`config.mk`:
```
export PLATFORM = asap7
export DESIGN_NAME = rns_add_arbiter
export DESIGN_NICKNAME = d
export VERILOG_FILES = /design/src/rtl/rns_add_arbiter.sv
export SDC_FILE = /design/constraint.sdc
export NUM_CORES = 1
export LEC_CHECK = 0
export ABC_CLOCK_PERIOD_IN_PS = 280
export BUFFER_PORTS_ARGS = -buffer_cell BUFx2_ASAP7_75t_R
export CAP_MARGIN = 20
export CORE_ASPECT_RATIO = 2
export CORE_MARGIN = 1.2
export CORE_UTILIZATION = 49
export CORNER = TC
export CTS_CLUSTER_DIAMETER = 8
export DETAILED_ROUTE_END_ITERATION = 16
export HOLD_SLACK_MARGIN = 8.0
export PLACE_DENSITY_LB_ADDON = 0.15
export SLEW_MARGIN = 10
export SYNTH_ARGS = -nofsm -noshare
export SYNTH_HDL_FRONTEND = slang
export SYNTH_SLANG_ARGS = --single-unit
```
`constraint.sdc`:
```
# times in ps, capacitances in fF
create_clock -name clk -period 280 [get_ports clk]
set_clock_uncertainty 15 [all_clocks]
set_input_delay 70 -clock clk [delete_from_list [all_inputs] [get_ports clk]]
set_output_delay 70 -clock clk [all_outputs]
set_load 5 [all_outputs]
```
`src/rtl/rns_add_arbiter.sv`:
```
// Round-robin arbiter sharing one WIDTH-bit carry-lookahead adder between N_REQ residue channels.
// Latency: accept to rsp_valid is 2 cycles (mod 2^W), or 3 cycles when an end-around-carry pass runs.
// Backpressure: one op in flight; the result holds until rsp_ready, and no grant is issued until then.
// Optional build macro RNS_ADD_STATS_EN adds saturating stat_ops / stat_eac counters.
module rns_add_arbiter #(
  parameter int N_REQ = 3,
  parameter int WIDTH = 6,
  localparam int IDW  = $clog2(N_REQ)
) (
  input  logic                   clk,
  input  logic                   rst_n,
  input  logic [N_REQ-1:0]       req_valid,
  output logic [N_REQ-1:0]       req_ready,
  input  logic [N_REQ*WIDTH-1:0] req_a,
  input  logic [N_REQ*WIDTH-1:0] req_b,
  input  logic [N_REQ-1:0]       req_mod1,
  output logic                   rsp_valid,
  input  logic                   rsp_ready,
  output logic [IDW-1:0]         rsp_id,
  output logic [WIDTH-1:0]       rsp_result,
  output logic                   rsp_cout
`ifdef RNS_ADD_STATS_EN
  ,
  output logic [15:0]            stat_ops,
  output logic [15:0]            stat_eac
`endif
);

  typedef enum logic [1:0] {
    IDLE = 2'd0,
    ADD  = 2'd1,
    EAC  = 2'd2,
    HOLD = 2'd3
  } state_t;

  state_t state;
  state_t next_state;

  // Latched operation and running result
  logic [WIDTH-1:0] a_r;
  logic [WIDTH-1:0] b_r;
  logic             mod1_r;
  logic [IDW-1:0]   id_r;
  logic [WIDTH-1:0] sum_r;
  logic             cout_r;
  logic [IDW-1:0]   rr_ptr;

  // Arbiter results
  logic [N_REQ-1:0] grant;
  logic             grant_any;
  logic [IDW-1:0]   grant_id;
  logic [WIDTH-1:0] sel_a;
  logic [WIDTH-1:0] sel_b;
  logic             sel_mod1;
  logic             accept;

  // Shared adder core
  logic [WIDTH-1:0] core_x;
  logic [WIDTH-1:0] core_y;
  logic             core_cin;
  logic [WIDTH-1:0] core_sum;
  logic             core_cout;
  logic [WIDTH:0]   carry;
  logic [WIDTH-1:0] gen;
  logic [WIDTH-1:0] prop;

  // Round-robin search from rr_ptr upward with wrap; first valid requester wins
  always_comb begin
    int idx;
    idx       = 0;
    grant     = '0;
    grant_any = 1'b0;
    grant_id  = '0;
    sel_a     = '0;
    sel_b     = '0;
    sel_mod1  = 1'b0;
    for (int k = 0; k < N_REQ; k++) begin
      idx = int'(rr_ptr) + k;
      if (idx >= N_REQ) begin
        idx = idx - N_REQ;
      end
      if (!grant_any && req_valid[idx]) begin
        grant_any  = 1'b1;
        grant[idx] = 1'b1;
        grant_id   = IDW'(idx);
        sel_a      = req_a[idx*WIDTH +: WIDTH];
        sel_b      = req_b[idx*WIDTH +: WIDTH];
        sel_mod1   = req_mod1[idx];
      end
    end
  end

  // Handshake can only happen in IDLE, where req_ready mirrors the grant
  assign accept = (state == IDLE) && grant_any;

  // Operand mux: first pass adds a+b, end-around pass adds the carry back into the sum
  always_comb begin
    core_x   = a_r;
    core_y   = b_r;
    core_cin = 1'b0;
    if (state == EAC) begin
      core_x   = sum_r;
      core_y   = '0;
      core_cin = 1'b1;
    end
  end

  // Flattened carry-lookahead: each carry is a sum of generate terms gated by propagate chains
  always_comb begin
    logic term;
    logic acc;
    term  = 1'b0;
    acc   = 1'b0;
    gen   = core_x & core_y;
    prop  = core_x ^ core_y;
    carry = '0;
    carry[0] = core_cin;
    for (int i = 0; i < WIDTH; i++) begin
      term = core_cin;
      for (int j = 0; j <= i; j++) begin
        term = term & prop[j];
      end
      acc = term;
      for (int j = 0; j <= i; j++) begin
        term = gen[j];
        for (int k = j + 1; k <= i; k++) begin
          term = term & prop[k];
        end
        acc = acc | term;
      end
      carry[i+1] = acc;
    end
    core_sum  = prop ^ carry[WIDTH-1:0];
    core_cout = carry[WIDTH];
  end

  // FSM state register
  always_ff @(posedge clk or negedge rst_n) begin
    if (!rst_n) begin
      state <= IDLE;
    end else begin
      state <= next_state;
    end
  end

  // FSM next state and handshake outputs
  always_comb begin
    next_state = state;
    req_ready  = '0;
    rsp_valid  = 1'b0;
    case (state)
      IDLE: begin
        req_ready = grant;
        if (grant_any) begin
          next_state = ADD;
        end
      end
      ADD: begin
        // A carry out of the first pass only matters for the mod 2^W-1 case
        if (mod1_r && core_cout) begin
          next_state = EAC;
        end else begin
          next_state = HOLD;
        end
      end
      EAC: begin
        next_state = HOLD;
      end
      HOLD: begin
        rsp_valid = 1'b1;
        if (rsp_ready) begin
          next_state = IDLE;
        end
      end
      default: begin
        next_state = IDLE;
      end
    endcase
  end

  // Operation capture, pointer advance and adder result registers
  always_ff @(posedge clk or negedge rst_n) begin
    if (!rst_n) begin
      a_r    <= '0;
      b_r    <= '0;
      mod1_r <= 1'b0;
      id_r   <= '0;
      sum_r  <= '0;
      cout_r <= 1'b0;
      rr_ptr <= '0;
    end else begin
      if (accept) begin
        a_r    <= sel_a;
        b_r    <= sel_b;
        mod1_r <= sel_mod1;
        id_r   <= grant_id;
        if (grant_id == IDW'(N_REQ - 1)) begin
          rr_ptr <= '0;
        end else begin
          rr_ptr <= grant_id + IDW'(1);
        end
      end
      if (state == ADD) begin
        sum_r  <= core_sum;
        cout_r <= core_cout;
      end
      // The end-around pass cannot carry out again, so only the sum is updated
      if (state == EAC) begin
        sum_r <= core_sum;
      end
    end
  end

  // All-ones is the second encoding of zero in mod 2^W-1; present it as 0
  assign rsp_result = (mod1_r && (&sum_r)) ? '0 : sum_r;
  assign rsp_id     = id_r;
  assign rsp_cout   = cout_r;

`ifdef RNS_ADD_STATS_EN
  // Saturating counters of completed responses and end-around-carry passes
  always_ff @(posedge clk or negedge rst_n) begin
    if (!rst_n) begin
      stat_ops <= '0;
      stat_eac <= '0;
    end else begin
      if (rsp_valid && rsp_ready && (stat_ops != 16'hFFFF)) begin
        stat_ops <= stat_ops + 16'd1;
      end
      if ((state == EAC) && (stat_eac != 16'hFFFF)) begin
        stat_eac <= stat_eac + 16'd1;
      end
    end
  end
`endif

endmodule

```
# Word-level counts from Yosys, hierarchy flattened
# Index checks and enable logic that the tools add are counted.
classes:
  addsub: 6
  mul: 3
  magnitude_cmp: 9
  eq_ne: 6
  n_shift: 6
  mux: 58
  bitwise: 47
  reduce_logical: 14
ops:
  columns: ["op", "count"]
  rows:
  - ["$shiftx 18x32->6", 6]
  - ["$ge 32x1->1 const B", 3]
  - ["$lt 32x4->1 const B", 3]
  - ["$mul 32x3->31 const B", 3]
  - ["$mux 32", 3]
  - ["$mux 6", 11]
  - ["$mux 1", 24]
  - ["$and 1x1->1", 21]
  - ["$or 1x1->1", 21]
  - ["$bmux 1 s2", 6]
  - ["$mux 2", 6]
  - ["$mux 3", 4]
  - ["$xor 6x6->6", 2]
  - ["$logic_and 1x1->1", 8]
  - ["$pmux 2 s4", 1]
  - ["$sub 3x2->4 const B", 2]
  - ["$and 6x6->6", 1]
  - ["$demux 1 s2", 3]
  - ["$eq 2x2->1 const B", 3]
  - ["$ge 3x2->1 const B", 2]
  - ["$or 3x3->3", 2]
  - ["$reduce_and 6->1", 1]
  - ["$ne 2x2->1 const B", 2]
  - ["$add 2x1->3 const B", 1]
  - ["9 further kinds", 10]
totals:
  reg_bits: 26
  input_bits: 45

# Depth between registers and ports, before layout
# Gate-level depths: netlist (run 1).
depth:
  depth_word: 18
  mapped_depth: 8
  mapped_depth_nobuf: 6

# Least setup slack after synthesis (run 1)
# Ideal clock, no wire load.
synth_path:
  kind: "register to output"
  startpoint: "reg rr_ptr[0]"
  endpoint: "out req_ready[0]"
  arrival_ps: 228.2
  t_required_ps: 195.0
  path_slack_ps: -33.2
  stages_incl_launch_ff: 7
  path_buffers: 2
  path_cell_list: "DFFASRHQNx1 BUFx3 INVx2 AND5x1 OR3x1 BUFx2 AND2x2"
synth_between:
  elab_chain_cells: 13
  word_cells_on_any_way: 47
  classes_between: "add/sub (5); order compare (9); mux (24); bitwise (2); reduce/logical (7)"
synth_lines:
  columns: ["item", "line", "text"]
  rows:
  - ["start: declaration", "46", "logic [IDW-1:0] rr_ptr;"]
  - ["start signal: assignment", "200", "rr_ptr <= grant_id + IDW'(1);"]
  - ["parallel branches: the longest is 11 deep, another holds $ge 32x1->1", null, null]
  - ["$mux 3 *", "82", "if (!grant_any && req_valid[idx]) begin"]
  - ["$mux 3 *", "151", "case (state)"]
  - ["end: declaration", "13", "output logic [N_REQ-1:0] req_ready,"]
# Mark *: on every way between the ends. The select of a mux whose other input is x is not followed.

# Final worst setup path (run 1)
layout_path:
  startpoint: "reg rr_ptr[1]"
  endpoint: "out req_ready[0]"
# The elaborated chain is that of the path after synthesis.

==> flow_metrics.py, run 1 <==
metrics = {
    "synth": {
        "yosysWarnings": 1,
        "synthSimpleGateAreaFrac_pct": 26.9,
        "synth_xor_xnor_area_share_pct": 5.46,
        "synthAdderAreaFrac_pct": 0,
        "synth_top_area_share_pct": 32.3,
        "synth_comb_area_leader": "compound AO/OA/AOI/OAI gates",
        "yosysSeqAreaShare_pct": 32.3,
        "synth_compound_area_share_pct": 28.5,
        "synth.ff_latch_count": 25,
        "synth_area_leader_cell": "DFFASRHQNx1",
        "ys_types": 35,
        "synth_cells": 218,
        "syn_area_um2": 29.4,
        "ys_top_cells_by_area": "DFFASRHQNx1 (32%), OA21x2 (7.3%), AO222x2 (6.0%)",
        "synth_area_per_cell_um2": 0.135,
    },
    "floorplanning": {
        "start_util_pct": 50.4,
        "rows": 40,
        "chipWidth_um": 7.88,
        "die-area_um2": 105,
        "die_y_um": 13.4,
        "ioPinCount": 58,
        "core_um2": 58.3,
    },
    "power_and_ir_drop": {
        "seq_power_share_pct": 17.9,
        "p_leak_uw": 0.0372,
        "power.share.clock_pct": 5.2,
        "ir_drop_mv": 19.5,
        "power_uw": 1290,
        "internal_power_uw": 789,
        "swShare_pct": 38.9,
        "p_comb_share_pct": 76.9,
        "switchingPower_uw": 503,
        "power_density_mw_per_mm2": 28800,
    },
    "routing": {
        "num_vias": 2827,
        "route.m4.wl_um": 71,
        "wl_m3_um": 442,
        "drtIter0Drc": 78,
        "drc_errors": 0,
        "ant_nets": 0,
        "viasPerCell": 6.32,
        "drt_first_pass_iters": 2,
        "drt-total-wl_um": 784,
        "wire_per_inst_um": 1.75,
        "wl_m2_um": 242,
    },
    "clock_tree": {
        "path_clk_slew_ps": 27,
        "cts-buffers-inserted": 3,
        "cts_tree": "done",
        "clockRootBuffer": "BUFx4",
        "clkLatencyLatePin_ps": 54,
        "htreeDepth": 1,
        "clkSinkCount": 25,
        "cts.path.max_buffers": 2,
    },
    "grt": {
        "grt_pass1_vias": 2751,
        "grt_pass1_wl_um": 1230,
        "overflow": 0,
        "grtUsageTotal_pct": 9.01,
        "grt_start_max_net_pins": 26,
    },
    "min_path": {
        "worstHoldPathType": "input port to flop",
    },
    "sta": {
        "clock.fmax_mhz": 2820,
        "finalCriticalPeriod_ps": 355,
        "max_slew_margin_pct": 64.8,
        "fin_crit_sh_pct": 127,
        "setup_viol": 30,
        "rsz0062_at_grt": "true",
        "maxSlewViolCount": 0,
        "worst_slack_ps": -74.6,
        "worstMarginPinSlew_ps": 113,
        "hold_viol": 0,
    },
    "final_layout": {
        "final_common_cell": "BUFx3",
        "final_util_pct": 77.0,
        "area_delta_synth_final_pct": 52.8,
        "layout_common_cells": "BUFx3 (64), BUFx2 (46), DFFASRHQNx1 (25), TIEHIx1 (25), BUFx6f (22)",
        "fin_nets": 413,
        "final_cell_area_um2": 44.9,
        "drive_gt1_share_pct": 57.2,
        "n_antenna_cell": 0,
    },
    "placed_design": {
        "place.gp.congestion": 0.529,
        "post_dp_cell_area_um2": 41.3,
        "dpl.hpwl_um": 591,
        "numPortBuffers": 57,
    },
    "critical_path": {
        "end_kind": "output pin",
        "crit_fanout": 3,
        "crit_buf_inv": 1,
        "crit_type": "flop to output pin",
        "required_ps": 195,
        "critical-path-top-delay-family": "simple AND/OR/NAND/NOR gates",
        "critPathArrivalTime_ps": 270,
        "crit_chain": "XNOR2x2 -> AND2x2 -> OR3x1 -> AND2x4 -> BUFx6f",
        "cp-start-kind": "flop",
        "slowest_delay_ps": 69,
        "cpMaxStageDelayCell": "DFFASRHQNx1",
    },
    "status": {
        "status": "finished, violations left",
        "violations": "negative setup slack",
    },
    "run": {
        "max-cap-violations": 0,
    },
}
-- power groups by stage --
stage	combinational (uW)	sequential [uW]	clock [uW]
finish	993	231	67.5
global route	1030	234	70.2
CTS	963	230	67.5
detailed placement	865	237	0
global placement	858	236	0
floorplan	612	256	0
-- metrics by stage --
stage / cells / hold slack [ps] / setup slack (ps) / TNS [ps]
2_1_floorplan: 242 / 33.8 / -18.0 / -34.2
3_3_place_gp: 425 / 42.4 / -24.9 / -283
3_5_place_dp: 425 / 43.5 / -28.7 / -364
4_1_cts: 443 / 11.7 / -74.1 / -739
5_1_grt: 447 / 12.1 / -81.4 / -1003
6_report: 447 / 12.7 / -74.6 / -826
-- Yosys cell counts, drive strengths merged --
cell,n
NOR3,1
OR4,4
AND3,11
TIEHI,1
OA21,21
OR3,13
INV,14
AOI22,2
AND5,1
DFFASRHQN,25
AND4,5
BUF,11
AO222,10
AO32,3
XNOR2,7
AOI211,3
AO221,2
OR2,2
NAND2,20
OAI21,1
AO22,4
OAI22,2
XOR2,3
AND2,14
NOR2,16
AO21,16
OA211,4
AOI21,2
-- cell families after synthesis --
| kind of cell | Yosys count |
|---|---|
| compound gates | 70 |
| other cells | 1 |
| xor+xnor | 10 |
| buf+inv | 25 |
| flops | 25 |
| simple gates | 87 |
-- registers in the layout, indices dropped and copies added, names as in the netlist --
name	count
a_r	6
b_r	6
sum_r	6
rr_ptr	2
state	2
mod1_r	1
rsp_cout	1
rsp_id	1
-- worst register-to-register path, stage delays in order (launching register included) --
cell and delay [ps]:
DFFASRHQNx1 65, BUFx6f 24, BUFx6f 18, BUFx6f 16, OR3x1 25, AO32x1 40
AOI211x1 29, OR3x1 27, OA211x2 29
-- repair_timing --
action                     in CTS  in global routing
gates cloned                    0                  1
pin swaps                      22                 12
setup endpoints to repair      26                 31
hold buffers                    0                  0
setup buffers                  16                  5
hold endpoints to repair        0                  0
gates resized for setup        40                  7
-- final cells by class --
class,count,area [um2]
clock buffer,4,0.510
tap,80,2.33
multi-input combinational,167,18.5
tie,25,1.09
inverter,14,0.846
fill,295,13.4
timing repair buffer,132,12.2
sequential,25,9.48
-- routing by layer --
layer  track usage (%)  part of all wire (%)  vias to the layer above
M1                   -                     -                     1071
M2                16.8                    31                     1557
M3                21.4                    56                      171
M4                2.32                   9.1                       28
M5                2.51                   3.6                        0
M6                   0                     0                        0
M7                   0                     0                        -
-- path summary, 6_finish.rpt --
kind	from	endpoint	slack [ps]	cells after the start
worst max-delay path	rr_ptr[1]	req_ready[0]	-75	5
worst min-delay path	rsp_ready	state[1]	13	2
worst max register to register	state[1]	state[0]	-23	8
worst min register to register	rsp_cout	rsp_cout	43	1
max in group asynchronous	rst_n	a_r[3]	211	1
min in group asynchronous	rst_n	rr_ptr[1]	13	1
Note: power is estimated with default switching activity, not from simulation.
==> inputs of run 2 (changes only) <==
Settings changed: CTS_BUF_LIST set to BUFx4_ASAP7_75t_R BUFx8_ASAP7_75t_R BUFx16f_ASAP7_75t_R.
==> flow_metrics.py, run 2 (synthesis results as in run 1) <==
metrics = {
    "placed_design": {
        "post_dp_cell_area_um2": 41.3,
        "dpl.hpwl_um": 591,
        "placedCellCount": 425,
        "place.gp.congestion": 0.529,
        "numPortBuffers": 57,
    },
    "status": {
        "status": "finished, violations left",
        "violations": "negative setup slack",
    },
    "clock_tree": {
        "clkLatencyLatePin_ps": 54,
        "cts-buffers-inserted": 3,
        "cts_tree": "done",
        "cts.path.max_buffers": 2,
        "hold_buffers": 0,
        "path_clk_slew_ps": 28,
        "clkSinkCount": 25,
        "htreeDepth": 1,
        "clockRootBuffer": "BUFx4",
    },
    "min_path": {
        "min_to": "state[1]",
        "worstHoldPathType": "input port to flop",
        "worstHoldStart": "rsp_ready",
        "hold_depth": 2,
    },
    "critical_path": {
        "r2r_end": "b_r[5]",
        "end_kind": "output pin",
        "critPathArrivalTime_ps": 269,
        "cp-start-kind": "flop",
        "worstRegToRegCells": 7,
        "reg2reg_from": "rr_ptr[1]",
        "cpMaxStageDelayCell": "DFFASRHQNx1",
        "r2r_slack_ps": -22,
        "crit_type": "flop to output pin",
        "crit_fanout": 3,
        "slowest_delay_ps": 69,
        "crit_chain": "XNOR2x2 -> AND2x2 -> OR3x1 -> AND2x4 -> BUFx6f",
        "required_ps": 195,
    },
    "grt": {
        "grtUsageTotal_pct": 8.90,
        "grt_pass1_vias": 2731,
        "grt_pass1_wl_um": 1220,
        "grt_start_max_net_pins": 26,
        "overflow": 0,
    },
    "final_layout": {
        "area_delta_synth_final_pct": 52.9,
        "final_cell_area_um2": 44.9,
        "top_regs": "a_r x6, b_r x6, sum_r x6",
        "register_area_um2": 9.48,
        "fin_nets": 413,
        "layout_common_cells": "BUFx3 (64), BUFx2 (46), DFFASRHQNx1 (25), TIEHIx1 (25)",
        "final-instance-count-excl-fill": 447,
        "fillers": 300,
        "multi_input_area_um2": 18.5,
        "final_common_cell": "BUFx3",
        "n_antenna_cell": 0,
        "drive_gt1_share_pct": 57.5,
    },
    "routing": {
        "viasPerCell": 6.22,
        "drt-total-wl_um": 781,
        "wire_per_inst_um": 1.75,
        "num_vias": 2780,
        "drtIter0Drc": 71,
        "ant_nets": 0,
        "drc_errors": 0,
        "drt_first_pass_iters": 2,
    },
    "sta": {
        "hold_viol": 0,
        "worst_slack_ps": -74.4,
        "fin_crit_sh_pct": 127,
        "setup_viol": 30,
        "worstMarginPinSlew_ps": 112,
        "rsz0062_at_grt": "true",
        "max_slew_margin_pct": 65.0,
        "maxSlewViolCount": 0,
        "clock.fmax_mhz": 2820,
        "finalCriticalPeriod_ps": 354,
    },
    "power_and_ir_drop": {
        "power_density_mw_per_mm2": 28600,
        "p_leak_uw": 0.0373,
        "ir_drop_mv": 19.6,
    },
    "floorplanning": {
        "die_y_um": 13.4,
        "rows": 40,
        "chipWidth_um": 7.88,
        "die-area_um2": 105,
        "ioPinCount": 58,
        "core_um2": 58.3,
        "start_util_pct": 50.4,
    },
    "run": {
        "max-cap-violations": 0,
    },
}
run 2: cell count changes in the layout (fill, tap and decap cells not counted), sizes merged:
| cell | delta |
|---|---|
| INV | +1 |
| BUF | -1 |
run 2: critical path, delay by kind of cell (launching register included):
| family | cells | cell delay (ps) |
|---|---|---|
| simple gates | 3 | 81 |
| flops | 1 | 69 |
| xor+xnor | 1 | 45 |
| buf+inv | 1 | 18 |
run 2: stage by stage:
step / util (%) / TNS (ps) / setup WS [ps] / hold slack, ps / total power [uW]
2_1_floorplan: - / -34.2 / -18.0 / 33.8 / 867
3_3_place_gp: 70.8 / -283 / -24.9 / 42.4 / 1090
3_5_place_dp: 70.8 / -364 / -28.7 / 43.5 / 1100
4_1_cts: 75.8 / -721 / -73.9 / 12.0 / 1240
5_1_grt: 77.0 / -996 / -81.1 / 12.3 / 1320
6_report: 77.0 / -823 / -74.4 / 11.5 / 1280
run 2: report_power, final:
group | leakage [uW] | switching (uW) | internal [uW]
registers | 0.00459 | 41.1 | 190
logic | 0.0323 | 429 | 569
clock network | 0.000409 | 33.3 | 20.5
total | 0.0373 | 503 | 779
run 2: layer usage:
| layer | global-route usage, % | wire, um | part of all wire [%] |
|---|---|---|---|
| M6 | 0 | 0 | 0 |
| M7 | 0 | 0 | 0 |
| M5 | 2.51 | 27 | 3.5 |
| M2 | 16.5 | 235 | 30 |
| M3 | 21.2 | 445 | 57 |
| M4 | 2.20 | 73 | 9.3 |
run 2: what timing repair did:
action,in CTS,in global routing
setup buffers,16,5
pin swaps,25,12
setup endpoints to repair,26,31
cloned,0,1
gates resized for setup,40,9
run 2: worst max path at each step:
stage,startpoint,end,slack (ps),depth (start not counted)
floorplan,rr_ptr[1],req_ready[2],-18,5
global placement,req_valid[1],req_ready[0],-25,6
detailed placement,req_valid[1],req_ready[0],-29,6
CTS,rr_ptr[0],req_ready[0],-74,6
global route,rr_ptr[0],req_ready[0],-81,6
finish,rr_ptr[1],req_ready[0],-74,5
run 2: final cells by class:
class | count | area share [%]
tie cells | 25 | 2.43
flip-flops and latches | 25 | 21.1
inverters | 14 | 1.88
repair buffers | 132 | 27.3
clock buffers | 3 | 0.682
multi-input cells | 167 | 41.3
clock inverters | 1 | 0.130
well taps | 80 | 5.19
==> inputs of run 3 (changes only) <==
--- a/constraint.sdc
+++ b/constraint.sdc
@@ -5,2 +5,2 @@
 set_output_delay 70 -clock clk [all_outputs]
-set_load 5 [all_outputs]
+set_load 10 [all_outputs]
==> flow_metrics.py, run 3 (synthesis results as in run 1) <==
metrics = {
    "floorplanning": {
        "chipWidth_um": 7.88,
        "rows": 40,
        "ioPinCount": 58,
        "start_util_pct": 50.4,
        "die_y_um": 13.4,
        "core_um2": 58.3,
        "die-area_um2": 105,
    },
    "clock_tree": {
        "cts.path.max_buffers": 2,
        "path_clk_slew_ps": 27,
        "htreeDepth": 1,
        "hold_buffers": 0,
        "clockRootBuffer": "BUFx4",
        "cts-buffers-inserted": 3,
        "clkSinkCount": 25,
        "cts_tree": "done",
        "clkLatencyLatePin_ps": 55,
    },
    "routing": {
        "num_vias": 2715,
        "ant_nets": 0,
        "drc_errors": 0,
        "drtIter0Drc": 80,
        "drt-total-wl_um": 748,
        "wire_per_inst_um": 1.68,
        "drt_first_pass_iters": 3,
        "viasPerCell": 6.11,
    },
    "critical_path": {
        "crit_chain": "BUFx3 -> INVx3 -> AND4x1 -> OR3x1 -> AND2x4 -> BUFx12f",
        "crit_type": "flop to output pin",
        "cp-start-kind": "flop",
        "critPathArrivalTime_ps": 266,
        "crit_fanout": 4,
        "slowest_delay_ps": 68,
        "cpMaxStageDelayCell": "DFFASRHQNx1",
        "worstRegToRegCells": 8,
        "required_ps": 195,
        "end_kind": "output pin",
    },
    "sta": {
        "max_slew_margin_pct": 64.2,
        "worstMarginPinSlew_ps": 115,
        "worst_slack_ps": -70.9,
        "finalCriticalPeriod_ps": 351,
        "rsz0062_at_grt": "true",
        "setup_viol": 30,
        "maxSlewViolCount": 0,
        "hold_viol": 0,
        "clock.fmax_mhz": 2850,
        "fin_crit_sh_pct": 125,
        "whs_ps": 9.77,
    },
    "placed_design": {
        "place.gp.congestion": 0.513,
        "dpl.hpwl_um": 593,
        "numPortBuffers": 57,
    },
    "power_and_ir_drop": {
        "p_leak_uw": 0.0391,
        "ir_drop_mv": 21.1,
        "power_density_mw_per_mm2": 29300,
    },
    "min_path": {
        "hold_depth": 2,
        "worstHoldPathType": "input port to flop",
    },
    "final_layout": {
        "area_delta_synth_final_pct": 55.2,
        "fin_nets": 410,
        "layout_common_cells": "BUFx3 (56), BUFx2 (46), DFFASRHQNx1 (25), TIEHIx1 (25), OA21x2 (21)",
        "top_regs": "a_r x6, b_r x6, sum_r x6",
        "drive_gt1_share_pct": 57.4,
        "final_common_cell": "BUFx3",
        "n_antenna_cell": 0,
        "fillers": 276,
        "final_util_pct": 78.2,
    },
    "status": {
        "status": "finished, violations left",
        "violations": "negative setup slack",
    },
    "run": {
        "max-cap-violations": 0,
    },
    "grt": {
        "overflow": 0,
        "grt_pass1_vias": 2753,
        "grtUsageTotal_pct": 8.95,
        "grt_start_max_net_pins": 26,
        "grt_pass1_wl_um": 1230,
    },
}
[run 3: changes by cell type in the layout (fill, tap and decap cells not counted), sizes merged]
cell,delta
BUF,-3
[run 3: worst paths after layout]
check                               start           end  slack, ps
worst max-delay path            rr_ptr[1]  req_ready[0]        -71
min in group asynchronous           rst_n      sum_r[1]         11
worst min register to register   rsp_cout      rsp_cout         43
max in group asynchronous           rst_n        mod1_r        210
worst max register to register   state[1]      sum_r[4]        -28
worst min-delay path            rsp_ready      state[1]         10
[run 3: per-layer routing]
metal	global-route usage, %	routed length (um)	share of wire [%]
M7	0	0	0
M6	0	0	0
M5	2.40	25	3.3
M4	2.44	81	11
M3	20.5	412	55
M2	17.6	230	31
[run 3: power breakdown]
part | switching (uW) | leakage [uW] | internal (uW)
Combinational | 476 | 0.0341 | 579
Clock | 33.4 | 0.000409 | 20.5
Sequential | 39.0 | 0.00459 | 190
Total | 548 | 0.0391 | 789
[run 3: critical path: cells and delay by family, from the launching register on]
family,cells,cell delay [ps]
buf+inv,3,61
flops,1,68
simple gates,3,81
[run 3: metrics by stage]
step	cells	setup WS [ps]	area, um2	power, uW	setup TNS, ps
after CTS	441	-69.7	45.2	1320	-824
after global placement	424	-35.2	41.6	1150	-356
final	444	-70.9	45.6	1340	-882
after detailed placement	424	-35.6	41.6	1160	-402
after floorplan	242	-22.4	31.1	921	-102
after global routing	444	-78.6	45.6	1380	-1079
[run 3: timing repair]
| item | 4_1_cts | 5_1_grt |
|---|---|---|
| resized for setup | 48 | 4 |
| setup buffers | 14 | 4 |
| endpoints found under the setup margin | 27 | 30 |
| endpoints found under the hold margin | 0 | 0 |
| pin swaps | 18 | 4 |
[run 3: layout make-up]
type,count,area (um2),share of cell area (%)
Clock buffer,3,0.306,0.672
Clock inverter,1,0.0583,0.128
Inverter,14,0.831,1.82
Multi-Input combinational cell,167,18.6,40.9
Sequential cell,25,9.48,20.8
Tap cell,80,2.33,5.12
Tie cell,25,1.09,2.40
Timing Repair Buffer,129,12.9,28.2
